Note: the PDK is modified. The flow below ran on ASAP7 with modified .lib files, in which the cells' delays, pin capacitances and power were randomly rescaled. The results are therefore not those of the original ASAP7. The other PDK files (.lef, .gds, wire RC) are unchanged.

[src/rtl/mult_pkg.sv]
// Shared constants and state encoding for the shift-and-add multiplier.
package mult_pkg;

   localparam int N     = 4;
   localparam int CNT_W = $clog2(N) + 1;

   typedef enum logic [1:0] {
      IDLE = 2'd0,
      CALC = 2'd1,
      DONE = 2'd2
   } state_t;

endpackage : mult_pkg

[src/rtl/rca4bit.sv]
// 4-bit ripple-carry adder built from a chain of full adders.
module rca4bit (
   input  logic [3:0] i_a,
   input  logic [3:0] i_b,
   input  logic       i_cin,
   output logic [3:0] o_sum,
   output logic       o_cout
);

   logic [4:0] w_carry;

   assign w_carry[0] = i_cin;

   for (genvar g = 0; g < 4; g++) begin : g_fa
      assign o_sum[g]     = i_a[g] ^ i_b[g] ^ w_carry[g];
      assign w_carry[g+1] = (i_a[g] & i_b[g]) | (w_carry[g] & (i_a[g] ^ i_b[g]));
   end

   assign o_cout = w_carry[4];

endmodule : rca4bit

[src/rtl/shift_add_mult4.sv]
// Sequential unsigned 4x4 multiplier: one add-and-shift step per CALC cycle,
// result registered on the last step and held until the next operation ends.
module shift_add_mult4
   import mult_pkg::*;
#(
   parameter int N = mult_pkg::N
) (
   input  logic           clk,
   input  logic           rst_n,
   input  logic           start,
   input  logic [N-1:0]   a,
   input  logic [N-1:0]   b,
   output logic           busy,
   output logic           done,
   output logic [2*N-1:0] product
);

   state_t           r_state;
   state_t           w_state_next;
   logic [N-1:0]     r_m;
   logic [N-1:0]     r_q;
   logic [N-1:0]     r_acc;
   logic [CNT_W-1:0] r_cnt;
   logic [2*N-1:0]   r_product;

   logic [N-1:0]     w_addend;
   logic [N-1:0]     w_sum;
   logic             w_cout;
   logic             w_accept;
   logic             w_last;

   // Gating M with Q[0] makes a skipped add equal to ACC+0 with no carry out.
   assign w_addend = r_m & {N{r_q[0]}};

   rca4bit u_adder (
      .i_a    (r_acc),
      .i_b    (w_addend),
      .i_cin  (1'b0),
      .o_sum  (w_sum),
      .o_cout (w_cout)
   );

   assign w_accept = start && (r_state != CALC);
   assign w_last   = (r_cnt == CNT_W'(N - 1));

   // NOTE: every output of a combinational block gets a default first, so no path leaves it unassigned and infers a latch.
   always_comb begin
      w_state_next = r_state;
      unique case (r_state)
         IDLE:    if (start)  w_state_next = CALC;
         CALC:    if (w_last) w_state_next = DONE;
         DONE:    w_state_next = start ? CALC : IDLE;
         default: w_state_next = IDLE;
      endcase
   end

   // NOTE: state is updated with non-blocking assignments so every register samples pre-edge values.
   always_ff @(posedge clk or negedge rst_n) begin
      if (!rst_n) begin
         r_state <= IDLE;
      end else begin
         r_state <= w_state_next;
      end
   end

   // The carry shifts straight into ACC's MSB, so the shifted-out C is always 0.
   always_ff @(posedge clk or negedge rst_n) begin
      if (!rst_n) begin
         r_m       <= '0;
         r_q       <= '0;
         r_acc     <= '0;
         r_cnt     <= '0;
         r_product <= '0;
      end else if (w_accept) begin
         r_m   <= a;
         r_q   <= b;
         r_acc <= '0;
         r_cnt <= '0;
      end else if (r_state == CALC) begin
         r_acc <= {w_cout, w_sum[N-1:1]};
         r_q   <= {w_sum[0], r_q[N-1:1]};
         r_cnt <= r_cnt + CNT_W'(1);
         if (w_last) begin
            r_product <= {w_cout, w_sum, r_q[N-1:1]};
         end
      end
   end

   assign busy    = (r_state == CALC);
   assign done    = (r_state == DONE);
   assign product = r_product;

endmodule : shift_add_mult4

[config.mk]
export PLATFORM = asap7
export DESIGN_NAME = shift_add_mult4
export DESIGN_NICKNAME = d
export VERILOG_FILES = /design/src/rtl/mult_pkg.sv /design/src/rtl/rca4bit.sv /design/src/rtl/shift_add_mult4.sv
export SDC_FILE = /design/constraint.sdc
export NUM_CORES = 1
export LEC_CHECK = 0
export BUFFER_PORTS_ARGS = -buffer_cell BUFx2_ASAP7_75t_R
export CAP_MARGIN = 40
export CORE_ASPECT_RATIO = 1.75
export CORE_MARGIN = 1
export CORE_UTILIZATION = 56
export CORNER = TC
export DETAILED_ROUTE_END_ITERATION = 16
export PLACE_DENSITY = 0.8
export SLEW_MARGIN = 20
export SYNTH_ARGS = -nofsm -noshare
export SYNTH_HDL_FRONTEND = slang
export SYNTH_SLANG_ARGS = --single-unit
export TC_NLDM_LIB_FILES = /design/modified/asap7sc7p5t_AO_RVT_TT_nldm_211120.lib /design/modified/asap7sc7p5t_INVBUF_RVT_TT_nldm_220122.lib /design/modified/asap7sc7p5t_OA_RVT_TT_nldm_211120.lib /design/modified/asap7sc7p5t_SIMPLE_RVT_TT_nldm_211120.lib /design/modified/asap7sc7p5t_SEQ_RVT_TT_nldm_220123.lib
[constraint.sdc]
# times in ps, capacitances in fF
create_clock -name clk -period 317 [get_ports clk]
set_clock_uncertainty 10 [all_clocks]
set_input_delay 15.85 -clock clk [delete_from_list [all_inputs] [get_ports clk]]
set_output_delay 15.85 -clock clk [all_outputs]
set_load 0.5 [all_outputs]
[asap7_excerpts/config.mk]
# Excerpt of asap7/config.mk
# A value set with ?= is a default, which the design's own settings replace.
export DONT_USE_CELLS          = *x1p*_ASAP7* *xp*_ASAP7*
export DONT_USE_CELLS          += SDF* ICG*
export PLACE_DENSITY ?= 0.60
export MIN_ROUTING_LAYER       ?= M2
export MIN_CLK_ROUTING_LAYER   ?= M4
export MAX_ROUTING_LAYER       ?= M7
[asap7_excerpts/tech.lef]
# Excerpt of asap7/lef/asap7_tech_1x_201209.lef
LAYER M2
  TYPE ROUTING ;
  DIRECTION HORIZONTAL ;
  WIDTH 0.018 ;
  PITCH 0.045 0.036 ;
END M2
LAYER M3
  TYPE ROUTING ;
  DIRECTION VERTICAL ;
  PITCH 0.036 ;
  WIDTH 0.018 ;
END M3
LAYER M4
  TYPE ROUTING ;
  DIRECTION HORIZONTAL ;
  PITCH 0.048 ;
  WIDTH 0.024 ;
END M4
LAYER M5
  TYPE ROUTING ;
  DIRECTION VERTICAL ;
  PITCH 0.048 ;
  WIDTH 0.024 ;
END M5
LAYER M6
  TYPE ROUTING ;
  DIRECTION HORIZONTAL ;
  PITCH 0.064 ;
  WIDTH 0.032 ;
END M6
LAYER M7
  TYPE ROUTING ;
  DIRECTION VERTICAL ;
  PITCH 0.064 ;
  WIDTH 0.032 ;
  TYPE ROUTING ;
  DIRECTION VERTICAL ;
END M7
# Excerpt of asap7/lef/asap7sc7p5t_28_R_1x_220121a.lef
SITE asap7sc7p5t
  CLASS CORE ;
  SIZE 0.054 BY 0.270 ;
END asap7sc7p5t
[asap7_excerpts/setRC.tcl]
# Excerpt of asap7/setRC.tcl
# kohm/um and fF/um, for estimates until the routed wires are extracted.
set_layer_rc -layer M2 -resistance 4.62311E-02 -capacitance 1.84542E-01
set_layer_rc -layer M3 -resistance 3.63251E-02 -capacitance 1.53955E-01
set_layer_rc -layer M4 -resistance 2.03083E-02 -capacitance 1.89434E-01
set_layer_rc -layer M5 -resistance 1.93005E-02 -capacitance 1.71593E-01
set_layer_rc -layer M6 -resistance 1.18619E-02 -capacitance 1.76146E-01
set_layer_rc -layer M7 -resistance 1.25311E-02 -capacitance 1.47030E-01
set_wire_rc -signal -resistance 3.23151E-02 -capacitance 1.73323E-01
set_wire_rc -clock -resistance 5.13971E-02 -capacitance 1.44549E-01
[asap7_excerpts/modified/cells.lib]
/* Modified .lib (not the original ASAP7 values) */
/* Excerpt of the modified library that the flow read. Cells: for some kinds of gate, the type with
   the most instances after synthesis of run 1. It also covers part of the worst setup path after
   layout of run 1. Delay tables are given for some arcs of that path, cut to the rows and columns
   near its slews and loads. Where several tables fit an arc's edges, the slowest sets its delay;
   tables that set no delay on this path are left out. The other tables are samples, cut to their
   first index points. Units and nominal conditions, the same in each file, are given once.
   Everything else is left out. */
/* /design/modified/asap7sc7p5t_AO_RVT_TT_nldm_211120.lib (modified) */
library (asap7sc7p5t_AO_RVT_TT_nldm_211120) {
  delay_model : table_lookup;
  capacitive_load_unit (1,ff);
  leakage_power_unit : "1pW";
  time_unit : "1ps";
  voltage_unit : "1V";
  nom_voltage : 0.7;
  lu_table_template (delay_template_7x7_x1) {
    variable_1 : input_net_transition;
    variable_2 : total_output_net_capacitance;
  }
  cell (AO21x1_ASAP7_75t_R) {
    area : 0.08748;
    leakage_power () {
      value : 111.626;
    }
    pin (Y) {
      direction : output;
      function : "(A1 * A2) + (B)";
      timing () {
        related_pin : "B";
        timing_sense : positive_unate;
        timing_type : combinational;
        when : "(!A1 * A2)";
        cell_fall (delay_template_7x7_x1) {
          index_1 ("5, 10");
          index_2 ("0.72, 1.44");
          values ( \
            "17.0642, 19.5662", \
            "18.0879, 20.5901" \
          );
        }
      }
    }
    pin (A1) {
      direction : input;
      capacitance : 0.422579;
      rise_capacitance : 0.422579;
      fall_capacitance : 0.416084;
    }
    pin (A2) {
      direction : input;
      capacitance : 0.433215;
      rise_capacitance : 0.433215;
      fall_capacitance : 0.432904;
    }
    pin (B) {
      direction : input;
      capacitance : 0.43376;
      rise_capacitance : 0.429028;
      fall_capacitance : 0.43376;
    }
  }
}
/* /design/modified/asap7sc7p5t_INVBUF_RVT_TT_nldm_220122.lib (modified) */
library (asap7sc7p5t_INVBUF_RVT_TT_nldm_211120) {
  lu_table_template (delay_template_7x7_x1) {
    variable_1 : input_net_transition;
    variable_2 : total_output_net_capacitance;
  }
  cell (BUFx2_ASAP7_75t_R) {
    area : 0.0729;
    leakage_power () {
      value : 117.326;
    }
    pin (Y) {
      direction : output;
      function : "A";
      timing () {
        related_pin : "A";
        timing_sense : positive_unate;
        timing_type : combinational;
        cell_rise (delay_template_7x7_x1) {
          index_1 ("5, 10, 20");
          index_2 ("1.44, 2.88, 5.76");
          values ( \
            "10.2835, 12.2968, 15.9249", \
            "11.3629, 13.334, 17.0285", \
            "13.3246, 15.309, 18.9211" \
          );
        }
      }
    }
    pin (A) {
      direction : input;
      capacitance : 0.518251;
      rise_capacitance : 0.518251;
      fall_capacitance : 0.518203;
    }
  }
  cell (INVx1_ASAP7_75t_R) {
    area : 0.04374;
    leakage_power () {
      value : 28.6489;
    }
    pin (Y) {
      direction : output;
      function : "!A";
      timing () {
        related_pin : "A";
        timing_sense : negative_unate;
        timing_type : combinational;
        cell_rise (delay_template_7x7_x1) {
          index_1 ("10, 20");
          index_2 ("0.72, 1.44, 2.88, 5.76");
          values ( \
            "6.00256, 8.01497, 11.9459, 19.8292", \
            "7.99931, 10.5353, 14.6036, 22.3957" \
          );
        }
      }
    }
    pin (A) {
      direction : input;
      capacitance : 0.495942;
      rise_capacitance : 0.495942;
      fall_capacitance : 0.495718;
    }
  }
}
/* /design/modified/asap7sc7p5t_OA_RVT_TT_nldm_211120.lib (modified) */
library (asap7sc7p5t_OA_RVT_TT_nldm_211120) {
  lu_table_template (delay_template_7x7_x1) {
    variable_1 : input_net_transition;
    variable_2 : total_output_net_capacitance;
  }
  power_lut_template (power_template_7x7_x1) {
    variable_1 : input_transition_time;
    variable_2 : total_output_net_capacitance;
  }
  cell (OA21x2_ASAP7_75t_R) {
    area : 0.10206;
    leakage_power () {
      value : 147.592;
    }
    pin (Y) {
      direction : output;
      function : "(A1 * B) + (A2 * B)";
      timing () {
        related_pin : "A1";
        timing_sense : positive_unate;
        timing_type : combinational;
        cell_rise (delay_template_7x7_x1) {
          index_1 ("5, 10");
          index_2 ("1.44, 2.88");
          values ( \
            "15.1451, 17.7931", \
            "16.2372, 18.8834" \
          );
        }
      }
      internal_power () {
        related_pin : "B";
        when : "(!A1 * A2)";
        rise_power (power_template_7x7_x1) {
          index_1 ("5, 10");
          index_2 ("1.44, 2.88, 5.76");
          values ( \
            "0.252299, 0.264491, 0.276861", \
            "0.24692, 0.258745, 0.271431" \
          );
        }
      }
    }
    pin (A1) {
      direction : input;
      capacitance : 0.538043;
      rise_capacitance : 0.530731;
      fall_capacitance : 0.538043;
    }
    pin (A2) {
      direction : input;
      capacitance : 0.567344;
      rise_capacitance : 0.566406;
      fall_capacitance : 0.567344;
    }
    pin (B) {
      direction : input;
      capacitance : 0.555474;
      rise_capacitance : 0.555474;
      fall_capacitance : 0.548158;
    }
  }
}
/* /design/modified/asap7sc7p5t_SIMPLE_RVT_TT_nldm_211120.lib (modified) */
library (asap7sc7p5t_SIMPLE_RVT_TT_nldm_211120) {
  lu_table_template (delay_template_7x7_x1) {
    variable_1 : input_net_transition;
    variable_2 : total_output_net_capacitance;
  }
  power_lut_template (power_template_7x7_x1) {
    variable_1 : input_transition_time;
    variable_2 : total_output_net_capacitance;
  }
  cell (AND2x2_ASAP7_75t_R) {
    area : 0.08748;
    leakage_power () {
      value : 107.846;
    }
    pin (Y) {
      direction : output;
      function : "(A * B)";
      timing () {
        related_pin : "A";
        timing_sense : positive_unate;
        timing_type : combinational;
        cell_fall (delay_template_7x7_x1) {
          index_1 ("20, 40, 80");
          index_2 ("1.44, 2.88");
          values ( \
            "16.5227, 18.5455", \
            "20.8391, 22.9201", \
            "27.3062, 29.5407" \
          );
        }
      }
    }
    pin (A) {
      direction : input;
      capacitance : 0.44466;
      rise_capacitance : 0.44466;
      fall_capacitance : 0.432495;
    }
    pin (B) {
      direction : input;
      capacitance : 0.484216;
      rise_capacitance : 0.483943;
      fall_capacitance : 0.484216;
    }
  }
  cell (FAx1_ASAP7_75t_R) {
    area : 0.20412;
    leakage_power () {
      value : 241.895;
    }
    pin (CON) {
      direction : output;
      function : "(!A * !B) + (!A * !CI) + (!B * !CI)";
      timing () {
        related_pin : "B";
        timing_sense : negative_unate;
        timing_type : combinational;
        when : "(A * !CI)";
        cell_fall (delay_template_7x7_x1) {
          index_1 ("10, 20");
          index_2 ("0.72, 1.44");
          values ( \
            "14.9753, 18.7274", \
            "17.8105, 21.5557" \
          );
        }
      }
    }
    pin (SN) {
      direction : output;
      function : "(A * B * !CI) + (A * !B * CI) + (!A * B * CI) + (!A * !B * !CI)";
      timing () {
        related_pin : "B";
        timing_sense : positive_unate;
        timing_type : combinational;
        when : "(!A * CI)";
        cell_fall (delay_template_7x7_x1) {
          index_1 ("20, 40");
          index_2 ("0.72, 1.44");
          values ( \
            "35.8016, 47.9403", \
            "41.2057, 53.1685" \
          );
        }
      }
    }
    pin (A) {
      direction : input;
      capacitance : 1.64426;
      rise_capacitance : 1.64096;
      fall_capacitance : 1.64426;
    }
    pin (B) {
      direction : input;
      capacitance : 1.79704;
      rise_capacitance : 1.79627;
      fall_capacitance : 1.79704;
    }
    pin (CI) {
      direction : input;
      capacitance : 1.34501;
      rise_capacitance : 1.34307;
      fall_capacitance : 1.34501;
    }
  }
  cell (NAND2x1_ASAP7_75t_R) {
    area : 0.08748;
    leakage_power () {
      value : 52.9166;
    }
    pin (Y) {
      direction : output;
      function : "(!A) + (!B)";
      timing () {
        related_pin : "A";
        timing_sense : negative_unate;
        timing_type : combinational;
        cell_rise (delay_template_7x7_x1) {
          index_1 ("5, 10, 20");
          index_2 ("0.72, 1.44, 2.88");
          values ( \
            "8.92431, 11.4735, 16.4456", \
            "10.3995, 13.0324, 17.9879", \
            "13.5456, 16.1289, 21.1458" \
          );
        }
      }
      internal_power () {
        related_pin : "B";
        rise_power (power_template_7x7_x1) {
          index_1 ("5, 10, 20");
          index_2 ("0.72, 1.44");
          values ( \
            "0.286965, 0.29838", \
            "0.275675, 0.284619", \
            "0.264507, 0.271312" \
          );
        }
      }
    }
    pin (A) {
      direction : input;
      capacitance : 0.871361;
      rise_capacitance : 0.871361;
      fall_capacitance : 0.839494;
    }
    pin (B) {
      direction : input;
      capacitance : 0.871491;
      rise_capacitance : 0.870182;
      fall_capacitance : 0.871491;
    }
  }
  cell (NOR2x1_ASAP7_75t_R) {
    area : 0.08748;
    leakage_power () {
      value : 81.2422;
    }
    pin (Y) {
      direction : output;
      function : "(!A * !B)";
      timing () {
        related_pin : "A";
        timing_sense : negative_unate;
        timing_type : combinational;
        cell_rise (delay_template_7x7_x1) {
          index_1 ("5, 10, 20");
          index_2 ("0.72, 1.44, 2.88");
          values ( \
            "5.22283, 6.80169, 9.91205", \
            "6.06898, 7.66029, 10.7868", \
            "7.41241, 9.18313, 12.3264" \
          );
        }
      }
    }
    pin (A) {
      direction : input;
      capacitance : 0.75102;
      rise_capacitance : 0.722807;
      fall_capacitance : 0.75102;
    }
    pin (B) {
      direction : input;
      capacitance : 0.762885;
      rise_capacitance : 0.762885;
      fall_capacitance : 0.761033;
    }
  }
  cell (OR3x1_ASAP7_75t_R) {
    area : 0.08748;
    leakage_power () {
      value : 66.187;
    }
    pin (Y) {
      direction : output;
      function : "(A) + (B) + (C)";
      timing () {
        related_pin : "B";
        timing_sense : positive_unate;
        timing_type : combinational;
        cell_fall (delay_template_7x7_x1) {
          index_1 ("40, 80, 160");
          index_2 ("0.72, 1.44");
          values ( \
            "34.0285, 37.5141", \
            "40.5035, 44.1669", \
            "50.1167, 54.0336" \
          );
        }
      }
    }
    pin (A) {
      direction : input;
      capacitance : 0.502783;
      rise_capacitance : 0.502783;
      fall_capacitance : 0.501;
    }
    pin (B) {
      direction : input;
      capacitance : 0.470103;
      rise_capacitance : 0.460482;
      fall_capacitance : 0.470103;
    }
    pin (C) {
      direction : input;
      capacitance : 0.470346;
      rise_capacitance : 0.459827;
      fall_capacitance : 0.470346;
    }
  }
  cell (TIEHIx1_ASAP7_75t_R) {
    area : 0.04374;
    leakage_power () {
      value : 0.929443;
    }
    pin (H) {
      direction : output;
      function : "1";
    }
  }
}
/* /design/modified/asap7sc7p5t_SEQ_RVT_TT_nldm_220123.lib (modified) */
library (asap7sc7p5t_SEQ_RVT_TT_nldm_220123) {
  lu_table_template (delay_template_7x7) {
    variable_1 : input_net_transition;
    variable_2 : total_output_net_capacitance;
  }
  power_lut_template (passive_power_template_7x1) {
    variable_1 : input_transition_time;
  }
  cell (DFFASRHQNx1_ASAP7_75t_R) {
    area : 0.37908;
    leakage_power () {
      value : 317.411;
    }
    pin (QN) {
      direction : output;
      function : "IQN";
      timing () {
        related_pin : "CLK";
        timing_sense : non_unate;
        timing_type : rising_edge;
        cell_fall (delay_template_7x7) {
          index_1 ("20, 40");
          index_2 ("2.88, 5.76, 11.52");
          values ( \
            "60.7372, 72.0197, 90.1816", \
            "65.4981, 76.7839, 94.9586" \
          );
        }
      }
    }
    pin (CLK) {
      direction : input;
      capacitance : 0.453641;
      rise_capacitance : 0.453641;
      fall_capacitance : 0.451874;
      internal_power () {
        when : "(!D * !RESETN * !SETN * !QN)";
        rise_power (passive_power_template_7x1) {
          index_1 ("5, 10, 20");
          values ( \
            "0.493976, 0.4886, 0.479572" \
          );
        }
      }
    }
    pin (D) {
      direction : input;
      capacitance : 0.550445;
      rise_capacitance : 0.550445;
      fall_capacitance : 0.54758;
    }
    pin (RESETN) {
      direction : input;
      capacitance : 0.724994;
      rise_capacitance : 0.724994;
      fall_capacitance : 0.722578;
    }
    pin (SETN) {
      direction : input;
      capacitance : 1.05786;
      rise_capacitance : 1.0557;
      fall_capacitance : 1.05786;
    }
    ff (IQN,IQNN) {
      clear : "!SETN";
      clocked_on : "CLK";
      next_state : "!D";
      preset : "!RESETN";
    }
  }
}
(results with the modified .lib)
# [After elaboration in Yosys (flattened, before gate mapping)]
# Cells that the tools add are included.
[totals] register_bits=25 latchBits=0 ramBits=0 romBits=0 inputBits=11 out_inout_bits=10 word_cells=47 memories=0
[classes] add_sub_neg=1 mul=0 div_mod_pow=0 order_cmp=0 n_eq_ne=6 shifts=0 n_mux=10 bitwise=19 reduce_logical=5
[ops] op="4-bit 2-to-1 mux" count=4
[ops] op="1-bit bitwise AND" count=7
[ops] op="1-bit XOR" count=7
[ops] op="3-bit 2-to-1 mux" count=2
[ops] op="2-bit one-hot mux with 3 select lines" count=1
[ops] op="4-bit bitwise AND" count=1
[ops] op="2-bit 2-to-1 mux" count=2
[ops] op="2-bit by 1-bit != test with 1-bit output, second input constant" count=2
[ops] op="3-bit by 1-bit adder with 3-bit output, second input constant" count=1
[ops] op="3-bit by 2-bit equality test with 1-bit output, second input constant" count=1
[ops] op="1-bit OR" count=3
[ops] op="3-bit AND reduction" count=1
[ops] op="2-bit by 1-bit equality test with 1-bit output, second input constant" count=1
[ops] op="2-bit equality test, second input constant" count=1
[ops] op="2-bit zero test" count=1
[ops] op="2-bit != test, second input constant" count=1
[ops] op="2-bit AND reduction" count=1
[ops] op="2-bit nonzero test" count=1
[ops] op="1-bit logical AND" count=1
[ops] op="1-bit 2-to-1 mux" count=1
[ops] op="1-bit NOT" count=1

# [Logic depth before layout (Yosys ltp)]
# Gate-level depths: netlist of run 1.
[depth] word_depth=10 mapped_depth=9 depth_no_buf=8

# [By module]
# Synthesis of run 1 repeated with hierarchy kept, for this count alone.
[unflattened] hier_cells=158 hier_area_um2=21.185
[modules_own_cells] mod="shift_add_mult4" instances=1 cells_per_inst=146 area_each_um2=19.668 seq_area_each_um2=9.477
[modules_own_cells] mod="rca4bit" instances=1 cells_per_inst=12 area_each_um2=1.516 seq_area_each_um2=0.000

# [Worst setup path after synthesis of run 1]
# No wires, ideal clock.
[synth_timing] path_kind="register -> register" from="register r_q[0]" to="register r_product[6] (netlist: product[6])" setup_time_ps=5.9 arrival_time_ps=234.0 required_time_ps=301.1 slack_ps=67.1 path_stages_with_launch=10 path_buffers=1 period_less_slack_ps=249.9 cell_sequence="DFFASRHQNx1 > OR3x1 > INVx1 > FAx1 > INVx1 > FAx1 > FAx1 > AND2x2 > AO21x1 > BUFx3"
[synth_between] elab_chain_cells=7 elab_cells_between_ends=12 cone_classes="12 x bitwise"
[synth_rtl] element="from (decl)" line_no="shift_add_mult4.sv:21" text="logic [N-1:0] r_q;"
[synth_rtl] element="from (signal assigned)" line_no="shift_add_mult4.sv:81" text="r_q <= {w_sum[0], r_q[N-1:1]};"
[synth_rtl] element="4-bit bitwise AND (*)" line_no="shift_add_mult4.sv:33" text="assign w_addend = r_m & {N{r_q[0]}};"
[synth_rtl] element="1-bit bitwise AND or 1-bit XOR (tied branches)" line_no="rca4bit.sv:16" text="assign w_carry[g+1] = (i_a[g] & i_b[g]) | (w_carry[g] & (i_a[g] ^ i_b[g]));"
[synth_rtl] element="1-bit bitwise AND" line_no="rca4bit.sv:16"
[synth_rtl] element="1-bit OR" line_no="rca4bit.sv:16"
[synth_rtl] element="1-bit bitwise AND" line_no="rca4bit.sv:16"
[synth_rtl] element="1-bit OR" line_no="rca4bit.sv:16"
[synth_rtl] element="1-bit XOR (*)" line_no="rca4bit.sv:15" text="assign o_sum[g] = i_a[g] ^ i_b[g] ^ w_carry[g];"
[synth_rtl] element="net u_adder.o_sum[3]" line_no="rca4bit.sv:6" text="output logic [3:0] o_sum,"
[synth_rtl] element="to (signal assigned)" line_no="shift_add_mult4.sv:84" text="r_product <= {w_cout, w_sum, r_q[N-1:1]};"
[synth_rtl] element="to (decl)" line_no="shift_add_mult4.sv:24" text="logic [2*N-1:0] r_product;"
# Mark *: on every way through the listed nets, which the timed path passes. The rest lies on a longest branch.
# A chain may end at the register's enable or synchronous reset.

# [Final worst setup path of run 1]
# Ends and elaborated chain as after synthesis.

# [The excerpt's cells in the synthesized netlist of run 1]
[synth_cells_by_type] lib_cell="DFFASRHQNx1" count=25 total_area_um2=9.477
[synth_cells_by_type] lib_cell="INVx1" count=18 total_area_um2=0.787
[synth_cells_by_type] lib_cell="NAND2x1" count=14 total_area_um2=1.225
[synth_cells_by_type] lib_cell="OA21x2" count=12 total_area_um2=1.225
[synth_cells_by_type] lib_cell="AO21x1" count=9 total_area_um2=0.787
[synth_cells_by_type] lib_cell="BUFx2" count=7 total_area_um2=0.510
[synth_cells_by_type] lib_cell="AND2x2" count=4 total_area_um2=0.350
[synth_cells_by_type] lib_cell="FAx1" count=3 total_area_um2=0.612
[synth_cells_by_type] lib_cell="NOR2x1" count=3 total_area_um2=0.262
[synth_cells_by_type] lib_cell="OR3x1" count=3 total_area_um2=0.262
[synth_cells_by_type] lib_cell="TIEHIx1" count=1 total_area_um2=0.044
[synth_cells_by_type] lib_cell="types not in the excerpt (10)" count=23 total_area_um2=2.566
[synth_cells_by_type] lib_cell="total" count=122 total_area_um2=18.108

# [Worst setup path after layout of run 1, arc by arc]
# With extracted wires. A load is pins plus wire; the timer also models wire resistance, so a delay can differ from the table's value at that load.
[layout_launch] path_kind="register -> register" launch_clock_arrival_ps=27.8
[layout_path_arcs] lib_cell="DFFASRHQNx1" arc="CLK to QN" edges="rise to fall" wire_delay_in_ps=0.0 in_slew_ps=23.6 load_fF=4.38 cell_delay_ps=67.3
[layout_path_arcs] lib_cell="OR3x1" arc="B to Y" edges="fall to fall" wire_delay_in_ps=0.2 in_slew_ps=42.0 load_fF=1.12 cell_delay_ps=36.2
[layout_path_arcs] lib_cell="INVx1" arc="A to Y" edges="fall to rise" wire_delay_in_ps=0.1 in_slew_ps=14.6 load_fF=1.93 cell_delay_ps=10.5
[layout_path_arcs] lib_cell="FAx1" arc="B to CON" edges="rise to fall" wire_delay_in_ps=0.1 in_slew_ps=14.5 load_fF=0.64 cell_delay_ps=15.8
[layout_path_arcs] lib_cell="INVx1" arc="A to Y" edges="fall to rise" wire_delay_in_ps=0.0 in_slew_ps=19.1 load_fF=1.44 cell_delay_ps=10.3
[layout_path_arcs] lib_cell="FAx1" arc="CI to CON" edges="rise to fall" wire_delay_in_ps=0.1 in_slew_ps=12.1 load_fF=1.88 cell_delay_ps=20.3
[layout_path_arcs] lib_cell="FAx1" arc="B to SN" edges="fall to fall" wire_delay_in_ps=0.1 in_slew_ps=31.7 load_fF=1.36 cell_delay_ps=49.4
[layout_path_arcs] lib_cell="AND2x2" arc="A to Y" edges="fall to fall" wire_delay_in_ps=0.1 in_slew_ps=38.9 load_fF=0.49 cell_delay_ps=19.2
[layout_path_arcs] lib_cell="AO21x1" arc="B to Y" edges="fall to fall" wire_delay_in_ps=0.0 in_slew_ps=5.1 load_fF=0.69 cell_delay_ps=17.0
[layout_path_end] arrival_time_ps=274.6 required_time_ps=331.9 slack_ps=57.2

(results with the modified .lib)
==> run metrics, run 1 <==
core area 31.1 sq um; period utilisation layout 81.9%; pwr dens 29,100 mW/mm^2; most common cell in the synthesized netlist DFFASRHQNx1; total track usage 6.82%; unrepaired setup endpoints after global routing false; post-synth top area share 52.3%; Die ar. 60.0 sq um; DR iter-0 viols 20; DRT Pass-1 Iters 2; Critical Path RT 332 ps; DRC Markers 0; compound-gate portion of the synthesized area 20.1%; Final ANT Viol Nets 0; fraction of layout cells with a size suffix above 1 35.5%; Power Total 0.000654 W; Placer Congestion 0.494; WP data arrival 275 ps; gr ovfl total 0; clock sinks 25; M4 wire len 21 microns; Synth area leaders DFFASRHQNx1, NAND2x1, OA21x2; DR vias 1,169; Slew Limit Fails 0; crit start category flip-flop; port bufs 20; vias in the first global route 1,243; Max clock buf depth 2; Distinct cells, synth 21; Final setup viols 0; Top FF cell, synth DFFASRHQNx1; Starting Density 58.2%; area of the multi-input gates 6.81 sq um; Gate Count Post-Synth 122; CP Capture Type flip-flop; wire length on M3 178 microns; register area 9.48 sq um; Layout area overhead 24.2%; post-synthesis simple-gate area fraction 14.1%; Post-Layout Cell Count 226; # fillers 160; Die H 9.52 microns; Ys Warns 1; I/O pin count 21; total CTS buffers 3; maxcap violations 0; clock latency on the worst-skew pair 29 ps; maximum clock rate 3850 MHz; Worst-path clk slew 24 ps; Hold WC Path Type in -> reg; largest net degree at the start of global routing 26; Synth area leader DFFASRHQNx1; n_diodes 0; post_cts resized 0; M2 WL 93 microns; XOR/XNOR Fraction of Synth Area 0%; # placed instances 209; H-tree Lvls 1; CP Class reg -> reg; row count 27; crit-path max FO 6; Fin. Hold Viols 0; leak pwr 12.0 nW; fin nets 187; Synth async-reset ratio 100%; post-synthesis area per instance 0.148 sq um; Vias/cell 5.17; CTS tree built; Rel. slew slack 71.2%; worst vdd ir 8360 uV; Final HPWL DP 241 microns; status complete, no violations; crit path time final 260 ps; CTS Root Cell BUFx2; final wirelength 305 microns; top post-synthesis cells by count DFFASRHQNx1, INVx1, NAND2x1; Die Width 6.30 microns; Seq cells post-synth 25; largest family of logic cells by synthesized area compound AO/OA/AOI/OAI gates; Wirelength per Cell 1.35 microns; sequential fraction of the synthesis area 52.3%; final setup TNS 0 ps; Worst-Margin Slew 92.0 ps; share of synthesized cell area in full adder, half adder and majority cells 3.38%; Netlist Area Pre-Place 18.1 sq um; first-pass GRT wire length 521 microns
## layer usage
layer  vias to the layer above  track usage, %  part of all wire [%]
M6                           0               0                     0
M5                           0            2.54                   3.6
M4                          15            1.64                   6.9
M2                         641            11.8                    30
M7                           -               0                     0
M3                          65            16.6                    58
M1                         448               -                     -
## worst paths after layout
check                                startpoint                      to  slack (ps)  cells past startpoint
setup / recovery             r_q[0]$_DFFE_PN0P_  product[6]$_DFFE_PN0P_          57                      8
hold / removal                             b[2]      r_q[2]$_DFFE_PN0P_           2                      4
setup reg to reg             r_q[0]$_DFFE_PN0P_  product[6]$_DFFE_PN0P_          57                      8
hold reg to reg            r_cnt[2]$_DFFE_PN0P_    r_cnt[2]$_DFFE_PN0P_          35                      1
max in group asynchronous                 rst_n  r_state[1]$_DFFE_PN0P_         275                      4
min in group asynchronous                 rst_n    r_acc[0]$_DFFE_PN0P_           3                      4
## through the flow
stage          hold slack [ps]  utilization [%]  instance area, sq um  setup slack [ps]
2_1_floorplan            -11.9                -                  19.2              67.1
3_3_place_gp              12.6             68.4                  21.3              70.7
3_5_place_dp              13.1             68.4                  21.3              62.2
4_1_cts                   2.33             72.3                  22.5              59.9
5_1_grt                   1.97             72.3                  22.5              52.7
6_report                  2.12             72.3                  22.5              57.2
## registers in the layout (all words and copies together), names as in the netlist
register / flops
r_state: 2
r_q: 4
product: 8
r_cnt: 3
r_m: 4
r_acc: 4
## worst max-delay path, stage by stage (launching register included)
cell	delay [ps]
DFFASRHQNx1	67
OR3x1	36
INVx1	10
FAx1	16
INVx1	10
FAx1	20
FAx1	49
AND2x2	19
AO21x1	17
## cells by family after synthesis
group / Yosys count
AO/OA/AOI/OAI: 35
buffers and inverters: 30
AND/OR/NAND/NOR: 28
flip-flops: 25
adder cells (fa/ha/maj): 3
other: 1
## power breakdown
group | total (W) | internal, W | leakage [nW] | switching, W
Combinational | 0.000284 | 0.000171 | 6.91 | 0.000112
Clock | 0.0000418 | 0.0000159 | 0.190 | 0.0000259
Sequential | 0.000328 | 0.000298 | 4.87 | 0.0000299
Total | 0.000654 | 0.000485 | 12.0 | 0.000168
## final cells by class
cell class	count	area share [%]
sequential	25	42.2
multi-input combinational	66	30.3
timing repair buffer	33	10.7
tap	54	7.00
tie	25	4.86
inverter	19	3.83
clock buffer	3	0.973
clock inverter	1	0.195
## cell usage in the layout, fill, tap and decap left out, drive strengths merged
cell type  instances
DFFASRHQN         25
OR2                2
AND2               4
TIEHI             25
OR3                4
FA                 3
AND3               1
AOI21              3
BUF               36
NOR2               3
NAND2             14
OAI21              6
INV               20
OA211              5
OA21              12
AO21               9
## timing repair
| action | 4_1_cts | 5_1_grt |
|---|---|---|
| hold buffers | 13 | 0 |
| endpoints found under the hold margin | 32 | 0 |
| setup buffers | 0 | 0 |
Note: power is estimated with default switching activity, not from simulation.
==> run 2, diff against run 1 <==
--- a/config.mk
+++ b/config.mk
@@ -9,10 +9,10 @@
 export CAP_MARGIN = 40
 export CORE_ASPECT_RATIO = 1.75
 export CORE_MARGIN = 1
-export CORE_UTILIZATION = 56
+export CORE_UTILIZATION = 51
 export CORNER = TC
 export DETAILED_ROUTE_END_ITERATION = 16
-export PLACE_DENSITY = 0.8
+export PLACE_DENSITY = 0.77
 export SLEW_MARGIN = 20
 export SYNTH_ARGS = -nofsm -noshare
 export SYNTH_HDL_FRONTEND = slang
==> constraint.sdc (replaced) <==
# times in ps, capacitances in fF
create_clock -name clk -period 220 [get_ports clk]
set_clock_uncertainty 10 [all_clocks]
set_input_delay 11 -clock clk [delete_from_list [all_inputs] [get_ports clk]]
set_output_delay 11 -clock clk [all_outputs]
set_load 0.5 [all_outputs]
(results with the modified .lib)
==> run 2 against run 1 <==
  * The run now ends with negative setup slack unresolved
  * Flip-flop and latch count stayed put
  * Sequential power grew 42%
  * Setup slack got worse by 69 ps
  * Clock power up 44%
  * Critical path depth is the same
  * Critical endpoint unchanged
==> run metrics, run 2 (same netlist as run 1, synthesis figures left out) <==
status finished with violations (was complete, no violations); violated checks negative setup slack; total CTS buffers 3 (unchanged); Critical Path RT 235 ps (was 332 ps); Reg2Reg Launch Point r_q[0]$_DFFE_PN0P_ (unchanged); largest net degree at the start of global routing 26 (unchanged); CTS Root Cell BUFx2 (unchanged); # placed instances 217 (was 209); maxcap violations 0 (unchanged); Final HPWL DP 234 microns (was 241 microns); Starting Density 54.1% (was 58.2%); most common cell after layout, fill and taps aside BUFx2 (unchanged); most frequent cells in the layout BUFx2, DFFASRHQNx1, TIEHIx1 (unchanged); DR vias 1,230 (was 1,169); Wirelength per Cell 1.27 microns (was 1.35 microns); Fin. Hold Viols 0 (unchanged); Final setup viols 2 (was 0); final wirelength 307 microns (was 305 microns); RR Endpoint product[6]$_DFFE_PN0P_ (unchanged); Vias/cell 5.08 (was 5.17); I/O pin count 21 (unchanged); Layout area overhead 31.1% (was 24.2%); CTS tree built (unchanged); final setup TNS -17.0 ps (was 0 ps); row count 28 (was 27); Placer Congestion 0.504 (was 0.494); gr ovfl total 0 (unchanged); slack of the worst reg-to-reg path -11 ps (was 57 ps); Hold WC Path Type in -> reg (unchanged); pre-CTS setup slack -10.8 ps (was 62.2 ps); Slew Limit Fails 0 (unchanged); vias in the first global route 1,233 (was 1,243); Setup crit start r_q[0]$_DFFE_PN0P_ (unchanged); CP Class reg -> reg (unchanged); first-pass GRT wire length 527 microns (was 521 microns); fraction of layout cells with a size suffix above 1 40.9% (was 35.5%); worst vdd ir 15,200 uV (was 8360 uV); CP Capture Type flip-flop (unchanged); Final WS setup -11.4 ps (was 57.2 ps); crit-path max FO 2 (was 6); crit start category flip-flop (unchanged); reg2reg path depth 8 (unchanged); Worst-Margin Slew 68.0 ps (was 92.0 ps); Die ar. 64.3 sq um (was 60.0 sq um); Max clock buf depth 2 (unchanged); H-tree Lvls 1 (unchanged); total track usage 6.37% (was 6.82%); unrepaired setup endpoints after global routing true (was false); DR iter-0 viols 14 (was 20); clock latency on the worst-skew pair 29 ps (about the same); Worst-path clk slew 24 ps (about the same); WP data arrival 246 ps (was 275 ps); crit path time final 231 ps (was 260 ps); port bufs 20 (unchanged); Die Width 6.50 microns (was 6.30 microns); DRT Pass-1 Iters 4 (was 2); period utilisation layout 105% (was 81.9%); Rel. slew slack 78.7% (was 71.2%); leak pwr 13.1 nW (was 12.0 nW); clock sinks 25 (unchanged); Setup crit end product[6]$_DFFE_PN0P_ (unchanged); maximum clock rate 4320 MHz (was 3850 MHz); n_diodes 0 (unchanged); Die H 9.88 microns (was 9.52 microns); Final ANT Viol Nets 0 (unchanged); pwr dens 42,700 mW/mm^2 (was 29,100 mW/mm^2); core area 33.5 sq um (was 31.1 sq um); Post-Layout Cell Count 242 (was 226); fin nets 201 (was 187); max reg flops 8 (unchanged); DRC Markers 0 (unchanged)
run 2: cell types whose count changed in the layout (fill, tap and decap cells not counted):
cell / delta
NAND2x2: +1
BUFx2: +6
BUFx3: +8
NAND2x1: -1
run 2: worst min-delay path by stage:
stage | from | endpoint | slack [ps] | depth (start not counted)
finish | a[3] | r_m[3]$_DFFE_PN0P_ | 1 | 4
global route | a[3] | r_m[3]$_DFFE_PN0P_ | 0.02 | 4
CTS | start | r_acc[3]$_DFFE_PN0P_ | 0.7 | 4
detailed placement | rst_n | product[4]$_DFFE_PN0P_ | 8 | 1
global placement | rst_n | product[5]$_DFFE_PN0P_ | 8 | 1
floorplan | rst_n | product[0]$_DFFE_PN0P_ | -17 | 0
run 2: metal layers:
| layer | wire, microns | GRT usage (%) | share of wire (%) | vias up |
|---|---|---|---|---|
| M7 | 0 | 0 | 0 | - |
| M1 | - | - | - | 476 |
| M3 | 181 | 15.1 | 59 | 51 |
| M6 | 0 | 0 | 0 | 0 |
| M4 | 19 | 1.71 | 6.2 | 15 |
| M2 | 92 | 11.1 | 30 | 688 |
| M5 | 14 | 2.50 | 4.6 | 0 |
run 2: area by class of cell:
cell class / instances / area, sq um
fillers: 198 / 9.74
well taps: 56 / 1.63
multi-input cells: 66 / 6.87
clock buffers: 3 / 0.219
tie cells: 25 / 1.09
clock inverters: 1 / 0.0437
inverters: 19 / 0.860
repair buffers: 47 / 3.54
flip-flops and latches: 25 / 9.48
run 2: what timing repair did:
action	in CTS	in global routing
hold buffers	16	3
setup endpoints to repair	2	4
pin swaps	4	1
resized for setup	0	1
hold endpoints to repair	36	3
setup buffers	1	1
run 2: stage by stage:
stage | hold WS, ps | utilization, % | total power [W] | area, sq um
floorplan | -16.8 | - | 0.000863 | 19.2
global placement | 8.25 | 65.3 | 0.000932 | 21.9
detailed placement | 8.39 | 65.3 | 0.000941 | 21.9
finish | 1.22 | 70.9 | 0.00101 | 23.7
CTS | 0.671 | 69.8 | 0.00101 | 23.4
global route | 0.0183 | 70.9 | 0.00105 | 23.7
run 2: worst max-delay path, cell delays in order, from the launching register on:
cell and delay, ps:
DFFASRHQNx1 53, OR3x1 32, INVx1 9, FAx1 13
INVx1 10, FAx1 18, FAx1 47, AND2x2 19
AO21x1 17
run 2: power by group:
part	internal, W	switching, W
clock network	0.0000229	0.0000371
logic	0.000309	0.000178
registers	0.000430	0.0000375
total	0.000762	0.000253
==> run 3, diff against run 2 <==
--- a/config.mk
+++ b/config.mk
@@ -8,7 +8,6 @@
 export BUFFER_PORTS_ARGS = -buffer_cell BUFx2_ASAP7_75t_R
 export CAP_MARGIN = 40
 export CORE_ASPECT_RATIO = 1.75
-export CORE_MARGIN = 1
 export CORE_UTILIZATION = 51
 export CORNER = TC
 export DETAILED_ROUTE_END_ITERATION = 16
==> constraint.sdc (replaced) <==
# times in ps, capacitances in fF
create_clock -name clk -period 220 [get_ports clk]
set_clock_uncertainty 10 [all_clocks]
set_input_delay 22 -clock clk [delete_from_list [all_inputs] [get_ports clk]]
set_output_delay 22 -clock clk [all_outputs]
set_load 0.5 [all_outputs]
(results with the modified .lib)
==> run 3 against run 2 <==
  * The flow finishes with violations (negative hold slack, negative setup slack)
  * First-iteration DRC count increased by 21%
  * Core utilization down 2.8 points
  * Register-to-register slack barely moved
  * Global-route usage fell by 0.26 points
  * Die area unchanged
==> run metrics, run 3 (same netlist as run 1, synthesis figures left out) <==
Slew Limit Fails 0 (unchanged); Wirelength per Cell 1.30 microns (was 1.27 microns); DRT Pass-1 Iters 2 (was 4); Fin. Hold Viols 3 (was 0); Worst-Margin Slew 68.3 ps (was 68.0 ps); I/O pin count 21 (unchanged); # placed instances 217 (unchanged); total CTS buffers 3 (unchanged); row count 28 (unchanged); Hold WC Path Type in -> async (was in -> reg); final core occ 68.1% (was 70.9%); violated checks negative hold slack, negative setup slack (was negative setup slack); grt peak-use layer M3 (unchanged); CP Class reg -> reg (unchanged); core area 33.5 sq um (unchanged); DRC Markers 0 (unchanged); WHS -0.296 ps (was 1.22 ps); M3 usage 14.4% (was 15.1%); most common cell after layout, fill and taps aside BUFx2 (unchanged); port bufs 20 (unchanged); vias in the first global route 1,178 (was 1,233); global-route track usage on M2 10.9% (was 11.1%); fraction of layout cells with a size suffix above 1 36.4% (was 40.9%); Layout area overhead 25.8% (was 31.1%); total track usage 6.11% (was 6.37%); Critical Path RT 225 ps (was 235 ps); n_diodes 0 (unchanged); CTS Root Cell BUFx2 (unchanged); Die H 9.88 microns (unchanged); Die Width 6.50 microns (unchanged); Max clock buf depth 2 (unchanged); CP Capture Type flip-flop (unchanged); WP data arrival 235 ps (was 246 ps); final wirelength 297 microns (was 307 microns); unrepaired setup endpoints after global routing true (unchanged); pwr dens 44,300 mW/mm^2 (was 42,700 mW/mm^2); largest net degree at the start of global routing 26 (unchanged); crit path time final 230 ps (was 231 ps); first-pass GRT wire length 508 microns (was 527 microns); clock sinks 25 (unchanged); CTS tree built (unchanged); Die ar. 64.3 sq um (unchanged); worst vdd ir 15,200 uV (about the same); fin nets 188 (was 201); Starting Density 54.1% (unchanged); crit start category flip-flop (unchanged); M4 global-route usage 1.71% (unchanged); Final WS setup -10.3 ps (was -11.4 ps); Final HPWL DP 234 microns (unchanged); Vias/cell 5.12 (was 5.08); H-tree Lvls 1 (unchanged); gr ovfl total 0 (unchanged); DR iter-0 viols 17 (was 14); maximum clock rate 4340 MHz (was 4320 MHz); Worst-path clk slew 24 ps (about the same); crit-path max FO 2 (unchanged); leak pwr 12.3 nW (was 13.1 nW); final setup TNS -14.9 ps (was -17.0 ps); Post-Layout Cell Count 229 (was 242); period utilisation layout 105% (about the same); Placer Congestion 0.504 (unchanged); Final setup viols 2 (unchanged); max reg flops 8 (unchanged); Final ANT Viol Nets 0 (unchanged); Rel. slew slack 78.7% (about the same); clock latency on the worst-skew pair 29 ps (about the same); most frequent cells in the layout BUFx2, DFFASRHQNx1, TIEHIx1 (unchanged); status finished with violations (unchanged); maxcap violations 0 (unchanged); DR vias 1,173 (was 1,230)
-- run 3: cell count changes in the layout (fill, tap and decap cells not counted) --
cell and change:
BUFx2 -13
-- run 3: repair_timing --
| item | 4_1_cts | 5_1_grt |
|---|---|---|
| setup buffers | 1 | 1 |
| gates cloned | 0 | 0 |
| pin swaps | 4 | 1 |
| endpoints found under the hold margin | 29 | 0 |
| setup endpoints to repair | 2 | 4 |
| resized for setup | 0 | 1 |
| hold buffers | 6 | 0 |
-- run 3: per-layer routing --
layer	routed length [microns]	vias up
M5	12	0
M3	173	52
M2	91	656
M1	-	450
M7	0	-
M6	0	0
M4	20	15
-- run 3: stage by stage --
step | hold slack (ps) | cell area [sq um] | total power (W) | worst slack, ps
after floorplan | -5.78 | 19.2 | 0.000863 | -25.7
after global placement | 19.3 | 21.9 | 0.000932 | -4.93
after detailed placement | 19.4 | 21.9 | 0.000941 | -10.8
after CTS | 1.50 | 22.6 | 0.00100 | -14.1
after global routing | 0.723 | 22.8 | 0.00104 | -21.6
final | -0.296 | 22.8 | 0.00101 | -10.3
-- run 3: final cells by class --
class                      count  area (sq um)
clock buffer                   3         0.219
inverter                      19         0.860
timing repair buffer          34          2.60
multi-input combinational     66          6.87
sequential                    25          9.48
tie                           25          1.09
fill                         206          10.7
tap                           56          1.63
clock inverter                 1        0.0437
-- run 3: critical path: stages, from the launching register on --
cell,delay [ps]
DFFASRHQNx1,53
OR3x1,32
INVx1,9
FAx1,13
INVx1,10
FAx1,18
FAx1,43
AND2x2,16
AO21x1,11
-- run 3: worst paths after layout --
check                                              end  slack [ps]                  from  depth (start not counted)
worst max-delay path            product[6]$_DFFE_PN0P_         -10    r_q[0]$_DFFE_PN0P_                          8
worst min-delay path              r_acc[0]$_DFFE_PN0P_        -0.3                 rst_n                          3
worst max register to register  product[6]$_DFFE_PN0P_         -10    r_q[0]$_DFFE_PN0P_                          8
worst min register to register    r_cnt[2]$_DFFE_PN0P_          33  r_cnt[2]$_DFFE_PN0P_                          1
max in group asynchronous           r_q[3]$_DFFE_PN0P_         181                 rst_n                          3
min in group clk                r_state[0]$_DFFE_PN0P_           1                 start                          2
-- run 3: where the power goes --
group / internal (W) / leakage [nW] / switching [W] / total, W
registers: 0.000430 / 4.87 / 0.0000375 / 0.000467
logic: 0.000304 / 7.28 / 0.000178 / 0.000482
clock network: 0.0000229 / 0.190 / 0.0000378 / 0.0000607
